File: config.mk
export PLATFORM = asap7
export DESIGN_NAME = led_pwm
export DESIGN_NICKNAME = d
export VERILOG_FILES = /design/src/rtl/led_pkg.sv /design/src/rtl/led_tick_gen.sv /design/src/rtl/led_pwm.sv
export SDC_FILE = /design/constraint.sdc
export NUM_CORES = 1
export LEC_CHECK = 0
export BUFFER_PORTS_ARGS = -buffer_cell BUFx2_ASAP7_75t_R
export CAP_MARGIN = 20
export CORE_ASPECT_RATIO = 0.9
export CORE_MARGIN = 2.5
export CORE_UTILIZATION = 30
export CORNER = TC
export DETAILED_ROUTE_END_ITERATION = 8
export HOLD_SLACK_MARGIN = 15.0
export SETUP_SLACK_MARGIN = 5.0
export SYNTH_ARGS = -nofsm -noshare
export SYNTH_HDL_FRONTEND = slang
export SYNTH_SLANG_ARGS = --single-unit
File: constraint.sdc
# times in ps, capacitances in fF
create_clock -name clk -period 280 [get_ports clk]
set_input_delay 42 -clock clk [delete_from_list [all_inputs] [get_ports clk]]
set_output_delay 42 -clock clk [all_outputs]
set_load 2 [all_outputs]
File: src/rtl/led_pkg.sv
// led_pkg: shared types and constants for the led_pwm block.
// The mode encoding is what cfg_mode carries on the configuration port.
package led_pkg;

    localparam int MODE_W = 2;

    typedef enum logic [MODE_W-1:0] {
        OFF           = 2'd0,
        ON            = 2'd1,
        PWM           = 2'd2,
        BLINK_BREATHE = 2'd3
    } led_mode_t;

endpackage : led_pkg

File: src/rtl/led_tick_gen.sv
// led_tick_gen: prescaler plus phase counter for the LED PWM frame.
// tick fires once every PRESCALE clocks. phase advances on each tick.
// boundary marks the tick on which phase wraps to zero (end of frame).
module led_tick_gen #(
    parameter int PRESCALE = 5,
    parameter int DUTY_W   = 4
) (
    input  logic              clk,
    input  logic              rst,
    output logic              tick,
    output logic [DUTY_W-1:0] phase,
    output logic              boundary
);

    localparam int                PRE_W     = (PRESCALE > 1) ? $clog2(PRESCALE) : 1;
    localparam logic [PRE_W-1:0]  PRE_MAX   = PRE_W'(PRESCALE - 1);
    localparam logic [DUTY_W-1:0] PHASE_MAX = {DUTY_W{1'b1}};

    logic [PRE_W-1:0]  pre_q,   pre_d;
    logic [DUTY_W-1:0] phase_q, phase_d;

    // Next prescaler/phase values and the tick/boundary strobes.
    always_comb begin
        tick     = (pre_q == PRE_MAX);
        boundary = tick && (phase_q == PHASE_MAX);
        if (tick) begin
            pre_d   = '0;
            phase_d = phase_q + DUTY_W'(1);
        end else begin
            pre_d   = pre_q + PRE_W'(1);
            phase_d = phase_q;
        end
    end

    // Counter state; reset restarts the frame at phase 0.
    always_ff @(posedge clk or posedge rst) begin
        if (rst) begin
            pre_q   <= '0;
            phase_q <= '0;
        end else begin
            pre_q   <= pre_d;
            phase_q <= phase_d;
        end
    end

    assign phase = phase_q;

endmodule : led_tick_gen

File: src/rtl/led_pwm.sv
// led_pwm: NUM_LEDS independent LED channels (off / on / PWM / blink).
// Configuration goes through a single pending slot. It only takes effect
// at a frame boundary, so outputs never change mid-frame because of a write.
// Build macro LED_PWM_BREATHE_EN: mode 3 becomes a triangular breathe ramp
// (duty +1 per frame up to max, then -1 per frame back to 0). Without it,
// mode 3 toggles the LED every frame.
module led_pwm
    import led_pkg::*;
#(
    parameter int  NUM_LEDS = 4,
    parameter int  PRESCALE = 5,
    parameter int  DUTY_W   = 4,
    localparam int CHAN_W   = (NUM_LEDS > 1) ? $clog2(NUM_LEDS) : 1
) (
    input  logic                clk,
    input  logic                rst,
    input  logic                cfg_valid,
    output logic                cfg_ready,
    input  logic [CHAN_W-1:0]   cfg_chan,
    input  logic [MODE_W-1:0]   cfg_mode,
    input  logic [DUTY_W-1:0]   cfg_duty,
    output logic [NUM_LEDS-1:0] led,
    output logic                frame_start
);

    logic              tick_s, boundary_s, frame_edge_s;
    logic [DUTY_W-1:0] phase_s;
    logic              chan_ok_s, accept_s;

    logic              pend_q, pend_d;
    logic [CHAN_W-1:0] pend_chan_q, pend_chan_d;
    led_mode_t         pend_mode_q, pend_mode_d;
    logic [DUTY_W-1:0] pend_duty_q, pend_duty_d;

    logic              app_valid_s;
    logic [CHAN_W-1:0] app_chan_s;
    led_mode_t         app_mode_s;
    logic [DUTY_W-1:0] app_duty_s;

    led_mode_t         mode_q [NUM_LEDS];
    led_mode_t         mode_d [NUM_LEDS];
    logic [DUTY_W-1:0] duty_q [NUM_LEDS];
    logic [DUTY_W-1:0] duty_d [NUM_LEDS];
`ifdef LED_PWM_BREATHE_EN
    localparam logic [DUTY_W-1:0] LVL_MAX = {DUTY_W{1'b1}};
    logic [DUTY_W-1:0] lvl_q [NUM_LEDS];
    logic [DUTY_W-1:0] lvl_d [NUM_LEDS];
    logic [NUM_LEDS-1:0] dir_q, dir_d;   // 0 = ramping up, 1 = ramping down
`else
    logic [NUM_LEDS-1:0] tog_q, tog_d;
`endif
    logic [NUM_LEDS-1:0] led_q, led_d;
    logic                fs_q, fs_d;

    led_tick_gen #(
        .PRESCALE (PRESCALE),
        .DUTY_W   (DUTY_W)
    ) u_tick_gen (
        .clk      (clk),
        .rst      (rst),
        .tick     (tick_s),
        .phase    (phase_s),
        .boundary (boundary_s)
    );

    // Boundary is only defined on a tick; qualify it explicitly.
    assign frame_edge_s = tick_s & boundary_s;
    assign cfg_ready    = ~pend_q;
    assign accept_s     = cfg_valid & ~pend_q;
    assign chan_ok_s    = ({1'b0, cfg_chan} < (CHAN_W + 1)'(NUM_LEDS));

    // Select which write lands at the boundary: the pending one, or one accepted on the boundary cycle itself.
    always_comb begin
        if (pend_q) begin
            app_valid_s = 1'b1;
            app_chan_s  = pend_chan_q;
            app_mode_s  = pend_mode_q;
            app_duty_s  = pend_duty_q;
        end else if (accept_s && chan_ok_s) begin
            app_valid_s = 1'b1;
            app_chan_s  = cfg_chan;
            app_mode_s  = led_mode_t'(cfg_mode);
            app_duty_s  = cfg_duty;
        end else begin
            app_valid_s = 1'b0;
            app_chan_s  = pend_chan_q;
            app_mode_s  = pend_mode_q;
            app_duty_s  = pend_duty_q;
        end
    end

    // Pending slot: filled by an accepted in-range write, drained at every boundary.
    always_comb begin
        pend_d      = pend_q;
        pend_chan_d = pend_chan_q;
        pend_mode_d = pend_mode_q;
        pend_duty_d = pend_duty_q;
        if (frame_edge_s) begin
            pend_d = 1'b0;
        end else if (accept_s && chan_ok_s) begin
            pend_d      = 1'b1;
            pend_chan_d = cfg_chan;
            pend_mode_d = led_mode_t'(cfg_mode);
            pend_duty_d = cfg_duty;
        end else begin
            pend_d = pend_q;
        end
    end

    // Per-channel active config and frame-stepped state; only changes at a boundary.
    always_comb begin
        for (int i = 0; i < NUM_LEDS; i++) begin
            mode_d[i] = mode_q[i];
            duty_d[i] = duty_q[i];
`ifdef LED_PWM_BREATHE_EN
            lvl_d[i] = lvl_q[i];
            dir_d[i] = dir_q[i];
            if (frame_edge_s && app_valid_s && (app_chan_s == CHAN_W'(i))) begin
                mode_d[i] = app_mode_s;
                duty_d[i] = app_duty_s;
                lvl_d[i]  = '0;
                dir_d[i]  = 1'b0;
            end else if (frame_edge_s && (mode_q[i] == BLINK_BREATHE)) begin
                if (!dir_q[i]) begin
                    if (lvl_q[i] == LVL_MAX) begin
                        dir_d[i] = 1'b1;
                        lvl_d[i] = LVL_MAX - DUTY_W'(1);
                    end else begin
                        lvl_d[i] = lvl_q[i] + DUTY_W'(1);
                    end
                end else begin
                    if (lvl_q[i] == '0) begin
                        dir_d[i] = 1'b0;
                        lvl_d[i] = DUTY_W'(1);
                    end else begin
                        lvl_d[i] = lvl_q[i] - DUTY_W'(1);
                    end
                end
            end else begin
                lvl_d[i] = lvl_q[i];
            end
`else
            tog_d[i] = tog_q[i];
            if (frame_edge_s && app_valid_s && (app_chan_s == CHAN_W'(i))) begin
                mode_d[i] = app_mode_s;
                duty_d[i] = app_duty_s;
                tog_d[i]  = 1'b0;
            end else if (frame_edge_s && (mode_q[i] == BLINK_BREATHE)) begin
                tog_d[i] = ~tog_q[i];
            end else begin
                tog_d[i] = tog_q[i];
            end
`endif
        end
    end

    // LED drive decode from the current phase; registered below for glitch-free outputs.
    always_comb begin
        fs_d = frame_edge_s;
        for (int i = 0; i < NUM_LEDS; i++) begin
            case (mode_q[i])
                OFF:           led_d[i] = 1'b0;
                ON:            led_d[i] = 1'b1;
                PWM:           led_d[i] = (phase_s < duty_q[i]);
`ifdef LED_PWM_BREATHE_EN
                BLINK_BREATHE: led_d[i] = (phase_s < lvl_q[i]);
`else
                BLINK_BREATHE: led_d[i] = tog_q[i];
`endif
                default:       led_d[i] = 1'b0;
            endcase
        end
    end

    // State and output registers; reset drops any pending write and forces all channels off.
    always_ff @(posedge clk or posedge rst) begin
        if (rst) begin
            pend_q      <= 1'b0;
            pend_chan_q <= '0;
            pend_mode_q <= OFF;
            pend_duty_q <= '0;
            for (int i = 0; i < NUM_LEDS; i++) begin
                mode_q[i] <= OFF;
                duty_q[i] <= '0;
`ifdef LED_PWM_BREATHE_EN
                lvl_q[i]  <= '0;
`endif
            end
`ifdef LED_PWM_BREATHE_EN
            dir_q <= '0;
`else
            tog_q <= '0;
`endif
            led_q <= '0;
            fs_q  <= 1'b0;
        end else begin
            pend_q      <= pend_d;
            pend_chan_q <= pend_chan_d;
            pend_mode_q <= pend_mode_d;
            pend_duty_q <= pend_duty_d;
            mode_q      <= mode_d;
            duty_q      <= duty_d;
`ifdef LED_PWM_BREATHE_EN
            lvl_q <= lvl_d;
            dir_q <= dir_d;
`else
            tog_q <= tog_d;
`endif
            led_q <= led_d;
            fs_q  <= fs_d;
        end
    end

    assign led         = led_q;
    assign frame_start = fs_q;

endmodule : led_pwm
==> flow_summary.json, run 1 <==
{
  "power.leakage_uw": 0.04100,
  "numCtsBuffers": 5,
  "wl_m2_um": 348,
  "wl_m3_um": 405,
  "powerDensity_nw_per_um2": 4972,
  "cap_violations": 0,
  "skew_ps": 3.847,
  "dp_hpwl_um": 631.1,
  "multi_input_area_um2": 19.74,
  "slew_violations": 0,
  "ys_top_cells_by_area": "DFFASRHQNx1 (44%), OA21x2 (8.8%), AO31x2 (7.3%)",
  "grt_pass1_wl_um": 1381,
  "place_ws_ps": 11.60,
  "crit_fanout": 31,
  "hp-class": "in2async",
  "drt_iter0_markers": 122,
  "netlist_area_um2": 41.79,
  "fin_crit_ps": 266.6,
  "grt_pass1_vias": 2688,
  "m4RoutedLength_um": 95,
  "path_class": "reg2reg",
  "grt_max_degree": 32,
  "grt_use_total": 0.03784,
  "seq_area_um2": 18.57,
  "num_vias": 2976,
  "wl_per_cell_um": 1.995,
  "crit_path_end_kind": "flop",
  "nets": 361,
  "setup_tns_ps": 0,
  "core_area_um2": 133.6,
  "routed_wl_um": 860,
  "ys_types": 31,
  "clock_latency_ps": 59,
  "peakVddDrop_mv": 1.926,
  "cts_tree": "built",
  "grt_overflow": 0,
  "hold_viol": 0,
  "reg2reg_depth": 5,
  "slew_headroom": 0.6528,
  "fmax_ghz": 3.751,
  "ff2ff_setup_slack_ps": 13,
  "die_x_um": 17.44,
  "setup_slack_ps": 13.41,
  "required_ps": 334,
  "worst_slew_pin_slew_ps": 111.1,
  "clkSinkCount": 49,
  "yosysWarnings": 1,
  "port_buffers": 16,
  "synth_top_area_cell": "DFFASRHQNx1",
  "antenna_cells": 0,
  "fillCellCount": 649,
  "clk_pin_slew_worst_paths_ps": 27,
  "synthArstFlopShare": 1.000,
  "ys.flop_type": "DFFASRHQNx1",
  "initial_core_util": 0.3129,
  "crit_end": "mode_q[3]",
  "num_rows": 40,
  "crit_arrival_ps": 321,
  "syn_inst": 275,
  "syn_area_per_cell_um2": 0.1519,
  "cp-start-kind": "flop",
  "io_pins": 17,
  "rr_endpoint": "mode_q[3]",
  "place_congestion": 0.5414,
  "crit_path_start": "u_tick_gen.phase[2]",
  "synth_seq_cells": 49,
  "dr.pass1.iters": 4,
  "die_area_um2": 282.5,
  "dieHeight_um": 16.20,
  "seq_area_frac_synth": 0.4445,
  "root_buffer": "BUFx4",
  "drc": 0,
  "post-synth-top-area-fraction": 0.4445,
  "drive_above_1_share": 0.3675,
  "area_growth_pct": 17.06,
  "clock_path_buffers": 2,
  "avgViaCountPerCell": 6.905,
  "ant_nets": 0,
  "rsz0062_at_grt": "false",
  "regToRegStartpoint": "u_tick_gen.phase[2]",
  "min_period_over_period": 0.9521,
  "setup_viol": 0,
  "status": "finished, final reports clean",
  "cts_max_level": 2
}
[synth_stat cells (2+ instances only)]
library cell and count:
OR4x1 2, OR5x1 22, NAND2x1 5, AND4x1 4, OA211x2 4, XOR2x2 7
OA31x2 3, OA21x2 36, BUFx6f 3, BUFx2 12, MAJx2 3, AND3x1 3
AND2x2 6, AO31x2 13, AOI21x1 14, AO21x1 12, XNOR2x2 5, NOR2x1 5
DFFASRHQNx1 49, INVx1 48, OR3x1 9
[layout by cell type (no fill, tap or decap), drive strengths merged]
master / Yosys / layout
INV: 48 / 48
NOR2: 5 / 5
AO211: 1 / 1
NOR3: 1 / 1
OR3: 9 / 9
OA21: 36 / 36
XNOR2: 5 / 5
AO21: 12 / 12
OA211: 4 / 4
OR5: 22 / 22
TIEHI: 1 / 49
BUF: 16 / 44
AO22: 1 / 1
AO31: 13 / 13
OAI21: 1 / 1
AND2: 6 / 6
AND3: 3 / 3
MAJ: 3 / 3
DFFASRHQN: 49 / 49
NAND3: 1 / 1
NAND2: 5 / 5
AOI21: 14 / 14
AO32: 1 / 1
OA31: 3 / 3
OR4: 2 / 2
AOI221: 1 / 1
XOR2: 7 / 7
AND4: 4 / 4
OR2: 1 / 1
[timing repair]
action / in CTS / in global routing
setup buffers: 0 / 1
hold endpoints to repair: 23 / 0
endpoints found under the setup margin: 0 / 9
hold buffers: 1 / 0
resized for setup: 0 / 3
[area by class of cell]
type,count,share of cell area
tie cells,49,0.04382
clock buffers,8,0.01490
repair buffers,36,0.06706
flip-flops and latches,49,0.3797
inverters,48,0.04322
multi-input cells,161,0.4036
well taps,80,0.04769
[kinds of logic after synthesis]
group | after synthesis | synth area share
other cells | 1 | 0.001047
flops | 49 | 0.4445
buf+inv | 64 | 0.08374
simple gates | 59 | 0.1445
compound gates | 87 | 0.2708
fa+ha+maj | 3 | 0.009421
xor+xnor | 12 | 0.04606
[metal layers]
layer / track usage / vias up / share of wire
M3: 0.07110 / 138 / 0.47
M5: 0.008117 / 0 / 0.012
M2: 0.08587 / 1756 / 0.40
M1: - / 1068 / -
M6: 0 / 0 / 0
M4: 0.01984 / 14 / 0.11
M7: 0 / - / 0
[worst max-delay path, stage by stage (launching register included)]
cell,delay (ps)
DFFASRHQNx1,68
OR3x1,33
OR4x1,41
BUFx6f,31
OR4x2,57
OA21x2,28
[through the flow]
stage / hold WS [ps] / util / cell area, um2 / total power (uW) / std cells
after CTS: 19.54 / 0.3647 / 48.71 / 244.7 / 430
after detailed placement: 60.80 / 0.3587 / 47.91 / 140.2 / 421
final: 18.07 / 0.3663 / 48.92 / 243.2 / 431
after global routing: 17.84 / 0.3663 / 48.92 / 252.6 / 431
after global placement: 59.44 / 0.3587 / 47.91 / 140.2 / 421
after floorplan: 55.88 / - / 43.94 / 136.4 / 323
[worst min-delay path by stage]
stage	startpoint	to	slack, ps	cells after the start
after detailed placement	pend_chan_q[0]	pend_chan_q[0]	61	1
final	rst	u_tick_gen.phase[3]	18	3
after global routing	rst	u_tick_gen.phase[3]	18	3
after CTS	rst	u_tick_gen.phase[3]	20	3
after floorplan	pend_chan_q[0]	pend_chan_q[0]	56	1
after global placement	pend_chan_q[0]	pend_chan_q[0]	59	1
[flip-flops by register name, summed over array words and instances, names as in the netlist]
| name | count |
|---|---|
| duty_q | 16 |
| pend_q | 1 |
| pend_duty_q | 4 |
| led | 4 |
| u_tick_gen.phase | 4 |
| u_tick_gen.pre_q | 3 |
| frame_start | 1 |
| mode_q | 8 |
| pend_mode_q | 2 |
| tog_q | 4 |
| pend_chan_q | 2 |
[where the power goes]
| part | total (uW) | internal [uW] | switching, uW |
|---|---|---|---|
| clock network | 107 | 43.0 | 63.9 |
| registers | 123 | 123 | 0 |
| logic | 13.5 | 2.61 | 10.8 |
| total | 243 | 168 | 74.7 |
No activity file was read; power rests on OpenSTA's default activity.
==> run 2, diff against run 1 <==
CORE_UTILIZATION = 55   (was 30)
PLACE_DENSITY = 0.78   (was unset)
==> run 2 against run 1 <==
Hold slack worse by 1.5 ps; clock skew rose by 2.7 ps; sequential share of layout area increased by 0.88 points; highest routed layer unchanged.
==> flow_summary.json, run 2 (same netlist as run 1, synthesis figures left out) <==
{
  "slew_violations": 0,
  "dieHeight_um": 13.27,
  "gr-usage-m4": 0.01769,
  "m4RoutedLength_um": 95,
  "p_switching_uw": 75.35,
  "path_class": "reg2reg",
  "cap_violations": 0,
  "slew_headroom": 0.6096,
  "status": "finished, final reports clean",
  "grt_max_degree": 28,
  "largestRegisters": "duty_q: 16 flops, mode_q: 8 flops",
  "grt_overflow": 0,
  "die_area_um2": 188.2,
  "share_comb_of_total_power": 0.058,
  "drc": 0,
  "clk_pin_slew_worst_paths_ps": 42,
  "reg2reg_depth": 4,
  "pwr-share-clk": 0.423,
  "antenna_cells": 0,
  "internal_power_uw": 159.9,
  "setup_tns_ps": 0,
  "num_vias": 2897,
  "clkSinkCount": 49,
  "crit_path_end_kind": "flop",
  "routed_wl_um": 783,
  "largest_reg_flops": 16,
  "crit_arrival_ps": 312,
  "grt_use_total": 0.04975,
  "dp_hpwl_um": 581.9,
  "num_rows": 29,
  "cp-start-kind": "flop",
  "io_pins": 17,
  "area_growth_pct": 14.41,
  "initial_core_util": 0.5848,
  "wl_m3_um": 389,
  "min_period_over_period": 0.9625,
  "regToRegStartpoint": "pend_q",
  "power_frac_seq": 0.519,
  "power_switching_share": 0.3202,
  "wl_per_cell_um": 1.929,
  "avgViaCountPerCell": 7.135,
  "clock_path_buffers": 2,
  "place_congestion": 0.5525,
  "numCtsBuffers": 5,
  "fmax_ghz": 3.710,
  "layout_common_cells": "DFFASRHQNx1 (49), TIEHIx1 (49), INVx1 (47), OA21x2 (36), BUFx2 (23)",
  "die_x_um": 14.19,
  "core_area_um2": 71.46,
  "grt_use_m2": 0.1137,
  "ant_nets": 0,
  "grt_pass1_vias": 2524,
  "powerDensity_nw_per_um2": 4922,
  "fin_crit_ps": 269.5,
  "port_buffers": 16,
  "skew_ps": 6.576,
  "grt_pass1_wl_um": 1231,
  "grt_use_m3": 0.09907,
  "ff2ff_setup_slack_ps": 10,
  "fin_hold_ws_ps": 16.61,
  "dr.pass1.iters": 4,
  "peakVddDrop_mv": 2.452,
  "required_ps": 323,
  "clock_latency_ps": 57,
  "hp-class": "in2async",
  "hold_viol": 0,
  "cts_max_level": 2,
  "crit_fanout": 13,
  "nets": 358,
  "wl_m2_um": 281,
  "top_usage_layer": "M2",
  "root_buffer": "BUFx2",
  "drt_iter0_markers": 70,
  "setup_viol": 0,
  "worst_slew_pin_slew_ps": 124.9,
  "rsz0062_at_grt": "false",
  "cts_tree": "built",
  "largest-register": "duty_q",
  "power.leakage_uw": 0.03976,
  "drive_above_1_share": 0.3592,
  "rr_endpoint": "duty_q[2]"
}
## run 2: cell count changes in the layout (fill, tap and decap cells not counted), sizes merged
cell | before | now
BUF | 44 | 40
INV | 48 | 49
## run 2: worst max path at each step
| stage | depth (start not counted) | startpoint | end | slack [ps] |
|---|---|---|---|---|
| final | 4 | pend_q | duty_q[2] | 10 |
| after global routing | 4 | pend_q | duty_q[1] | 5 |
| after CTS | 6 | u_tick_gen.phase[1] | duty_q[6] | 8 |
| after detailed placement | 6 | u_tick_gen.phase[1] | tog_q[2] | 14 |
| after global placement | 6 | u_tick_gen.phase[1] | tog_q[2] | 13 |
| after floorplan | 4 | pend_q | duty_q[0] | 9 |
## run 2: metrics by stage
step / util / setup slack [ps] / cell area (um2) / power [uW] / cells
2_1_floorplan: - / 8.788 / 43.94 / 136.4 / 323
5_1_grt: 0.6690 / 5.461 / 47.81 / 243.1 / 406
3_5_place_dp: 0.6582 / 13.78 / 47.04 / 140.3 / 397
3_3_place_gp: 0.6582 / 13.28 / 47.04 / 140.2 / 397
6_report: 0.6690 / 10.49 / 47.81 / 235.3 / 406
4_1_cts: 0.6688 / 8.049 / 47.79 / 235.8 / 406
## run 2: power by group through the flow
stage | logic [uW] | clock network [uW] | registers (uW)
floorplan | 9.23 | 0 | 127
global placement | 13.2 | 0 | 127
detailed placement | 13.2 | 0 | 127
CTS | 13.4 | 100 | 122
global route | 14.8 | 106 | 122
finish | 13.6 | 99.6 | 122
## run 2: cell type report
cell class	count	area [um2]
Fill cell	366	23.65
Clock inverter	1	0.07290
Clock buffer	7	0.6124
Sequential cell	49	18.57
Timing Repair Buffer	33	2.872
Multi-Input combinational cell	161	19.73
Tie cell	49	2.143
Tap cell	58	1.691
Inverter	48	2.114
## run 2: what timing repair did
| item | in CTS | in global routing |
|---|---|---|
| setup buffers | 0 | 0 |
| gates resized for setup | 0 | 1 |
| setup endpoints to repair | 0 | 25 |
| hold endpoints to repair | 26 | 0 |
| hold buffers | 1 | 0 |
## run 2: layer usage
metal / share of wire / vias to the layer above
M1: - / 1062
M2: 0.36 / 1629
M3: 0.50 / 189
M4: 0.12 / 17
M5: 0.020 / 0
M6: 0 / 0
M7: 0 / -
## run 2: critical path, stage by stage (launching register included)
cell and delay (ps):
DFFASRHQNx1 90, AND3x1 44, OR2x2 38, AND4x2 54, OA21x2 28
==> run 3, diff against run 2 <==
CORE_UTILIZATION = 29   (was 55)
CTS_BUF_LIST = BUFx16f_ASAP7_75t_R   (was unset)
PLACE_DENSITY = unset   (was 0.78)
==> run 3 against run 2 <==
Die area increased by 54%; worst setup slack better by 3.3 ps; maximum frequency increased by 1.2%; non-clock buffer count up 4; register-to-register slack better by 3 ps; clock skew shrank 4.1 ps; design area increased by 4.4%.
==> flow_summary.json, run 3 (same netlist as run 1, synthesis figures left out) <==
{
  "status": "finished, final reports clean",
  "path_class": "reg2reg",
  "die_x_um": 17.65,
  "seq_area_um2": 18.57,
  "hold_viol": 0,
  "place_congestion": 0.5577,
  "cp_num_cells": 5,
  "crit_path_end_kind": "flop",
  "rr_endpoint": "duty_q[11]",
  "root_buffer": "BUFx16f",
  "postCtsHoldBufs": 0,
  "crit_path_top_delay_cell": "DFFASRHQNx1",
  "fmax_ghz": 3.757,
  "crit_fanout": 10,
  "setup_tns_ps": 0,
  "dieHeight_um": 16.39,
  "cp_top_family": "simple AND/OR/NAND/NOR gates",
  "nets": 362,
  "wl_per_cell_um": 1.993,
  "cts_setup_buffers": 0,
  "setup_slack_ps": 13.81,
  "num_vias": 2870,
  "hp-class": "in2async",
  "cts_max_level": 2,
  "fillCellCount": 628,
  "fin_crit_ps": 266.2,
  "routed_wl_um": 863,
  "powerDensity_nw_per_um2": 6796,
  "port_buffers": 16,
  "reg2reg_depth": 5,
  "slew_violations": 0,
  "critical_path.max_stage_delay_ps": 59,
  "fin_hold_ws_ps": 23.25,
  "initial_core_util": 0.3000,
  "peakVddDrop_mv": 3.152,
  "crit_end": "duty_q[11]",
  "die_area_um2": 289.3,
  "numCtsBuffers": 5,
  "layout_common_cells": "DFFASRHQNx1 (49), TIEHIx1 (49), INVx1 (48), OA21x2 (36), OR5x1 (22)",
  "regToRegStartpoint": "u_tick_gen.phase[1]",
  "required_ps": 304,
  "clkSinkCount": 49,
  "worst_slew_pin_slew_ps": 108.4,
  "cap_violations": 0,
  "grt_use_total": 0.03736,
  "critical_path.cell_chain": "BUFx3, NOR3x1, AND4x1, AND4x2, OA21x2",
  "largestRegisters": "duty_q: 16 flops, mode_q: 8 flops",
  "min_period_over_period": 0.9507,
  "clock_latency_ps": 42,
  "grt_pass1_wl_um": 1373,
  "avgViaCountPerCell": 6.628,
  "multi_input_area_um2": 19.73,
  "power.leakage_uw": 0.04265,
  "cts_tree": "built",
  "worst-path-buf-inv": 1,
  "crit_arrival_ps": 290,
  "io_pins": 17,
  "dp_hpwl_um": 638.2,
  "clk_pin_slew_worst_paths_ps": 12,
  "setup_viol": 0,
  "ff2ff_setup_slack_ps": 14,
  "cp-start-kind": "flop",
  "drc": 0,
  "area_growth_pct": 19.40,
  "rsz0062_at_grt": "false",
  "cts_resized": 0,
  "largest-register": "duty_q",
  "grt_pass1_vias": 2615,
  "grt_max_degree": 28,
  "skew_ps": 2.499,
  "ant_nets": 0,
  "core_area_um2": 139.3,
  "dr.pass1.iters": 4,
  "clock_path_buffers": 2,
  "antenna_cells": 0,
  "crit_path_start": "u_tick_gen.phase[1]",
  "place_ws_ps": 9.353,
  "drt_iter0_markers": 84,
  "largest_reg_flops": 16,
  "drive_above_1_share": 0.3618,
  "slew_headroom": 0.6612,
  "grt_overflow": 0,
  "num_rows": 41
}
==> run 3: worst min-delay path by stage <==
stage / slack [ps] / depth (start not counted) / to / from
2_1_floorplan: 56 / 1 / pend_chan_q[0] / pend_chan_q[0]
3_3_place_gp: 59 / 1 / pend_chan_q[0] / pend_chan_q[0]
3_5_place_dp: 59 / 1 / pend_chan_q[0] / pend_chan_q[0]
4_1_cts: 23 / 2 / pend_duty_q[1] / rst
5_1_grt: 24 / 2 / pend_duty_q[1] / rst
6_report: 23 / 2 / pend_duty_q[1] / rst
==> run 3: power breakdown <==
group / leakage (uW) / internal (uW) / switching (uW)
logic: 0.0325 / 2.43 / 10.8
clock network: 0.00263 / 125 / 76.2
registers: 0.00750 / 125 / 0
total: 0.0427 / 252 / 87.1
==> run 3: metrics by stage <==
stage	utilization	total power (uW)	instance area, um2	std cells
3_3_place_gp	0.3459	140.2	48.17	426
4_1_cts	0.3581	341.1	49.88	433
3_5_place_dp	0.3459	140.4	48.17	426
6_report	0.3582	339.0	49.89	433
2_1_floorplan	-	136.4	43.94	323
5_1_grt	0.3582	351.0	49.89	433
==> run 3: area by class of cell <==
type,instances,share of cell area
Clock buffer,5,0.03214
Clock inverter,2,0.002046
Tap cell,82,0.04793
Tie cell,49,0.04296
Inverter,48,0.04237
Sequential cell,49,0.3723
Timing Repair Buffer,37,0.06487
Multi-Input combinational cell,161,0.3954
==> run 3: metal layers <==
layer,wire length (um),part of all wire,up-vias,track usage
M1,-,-,1069,-
M2,379,0.44,1661,0.08934
M3,393,0.46,130,0.06859
M4,79,0.092,10,0.01619
M5,10,0.012,0,0.008425
M6,0,0,0,0
M7,0,0,-,0
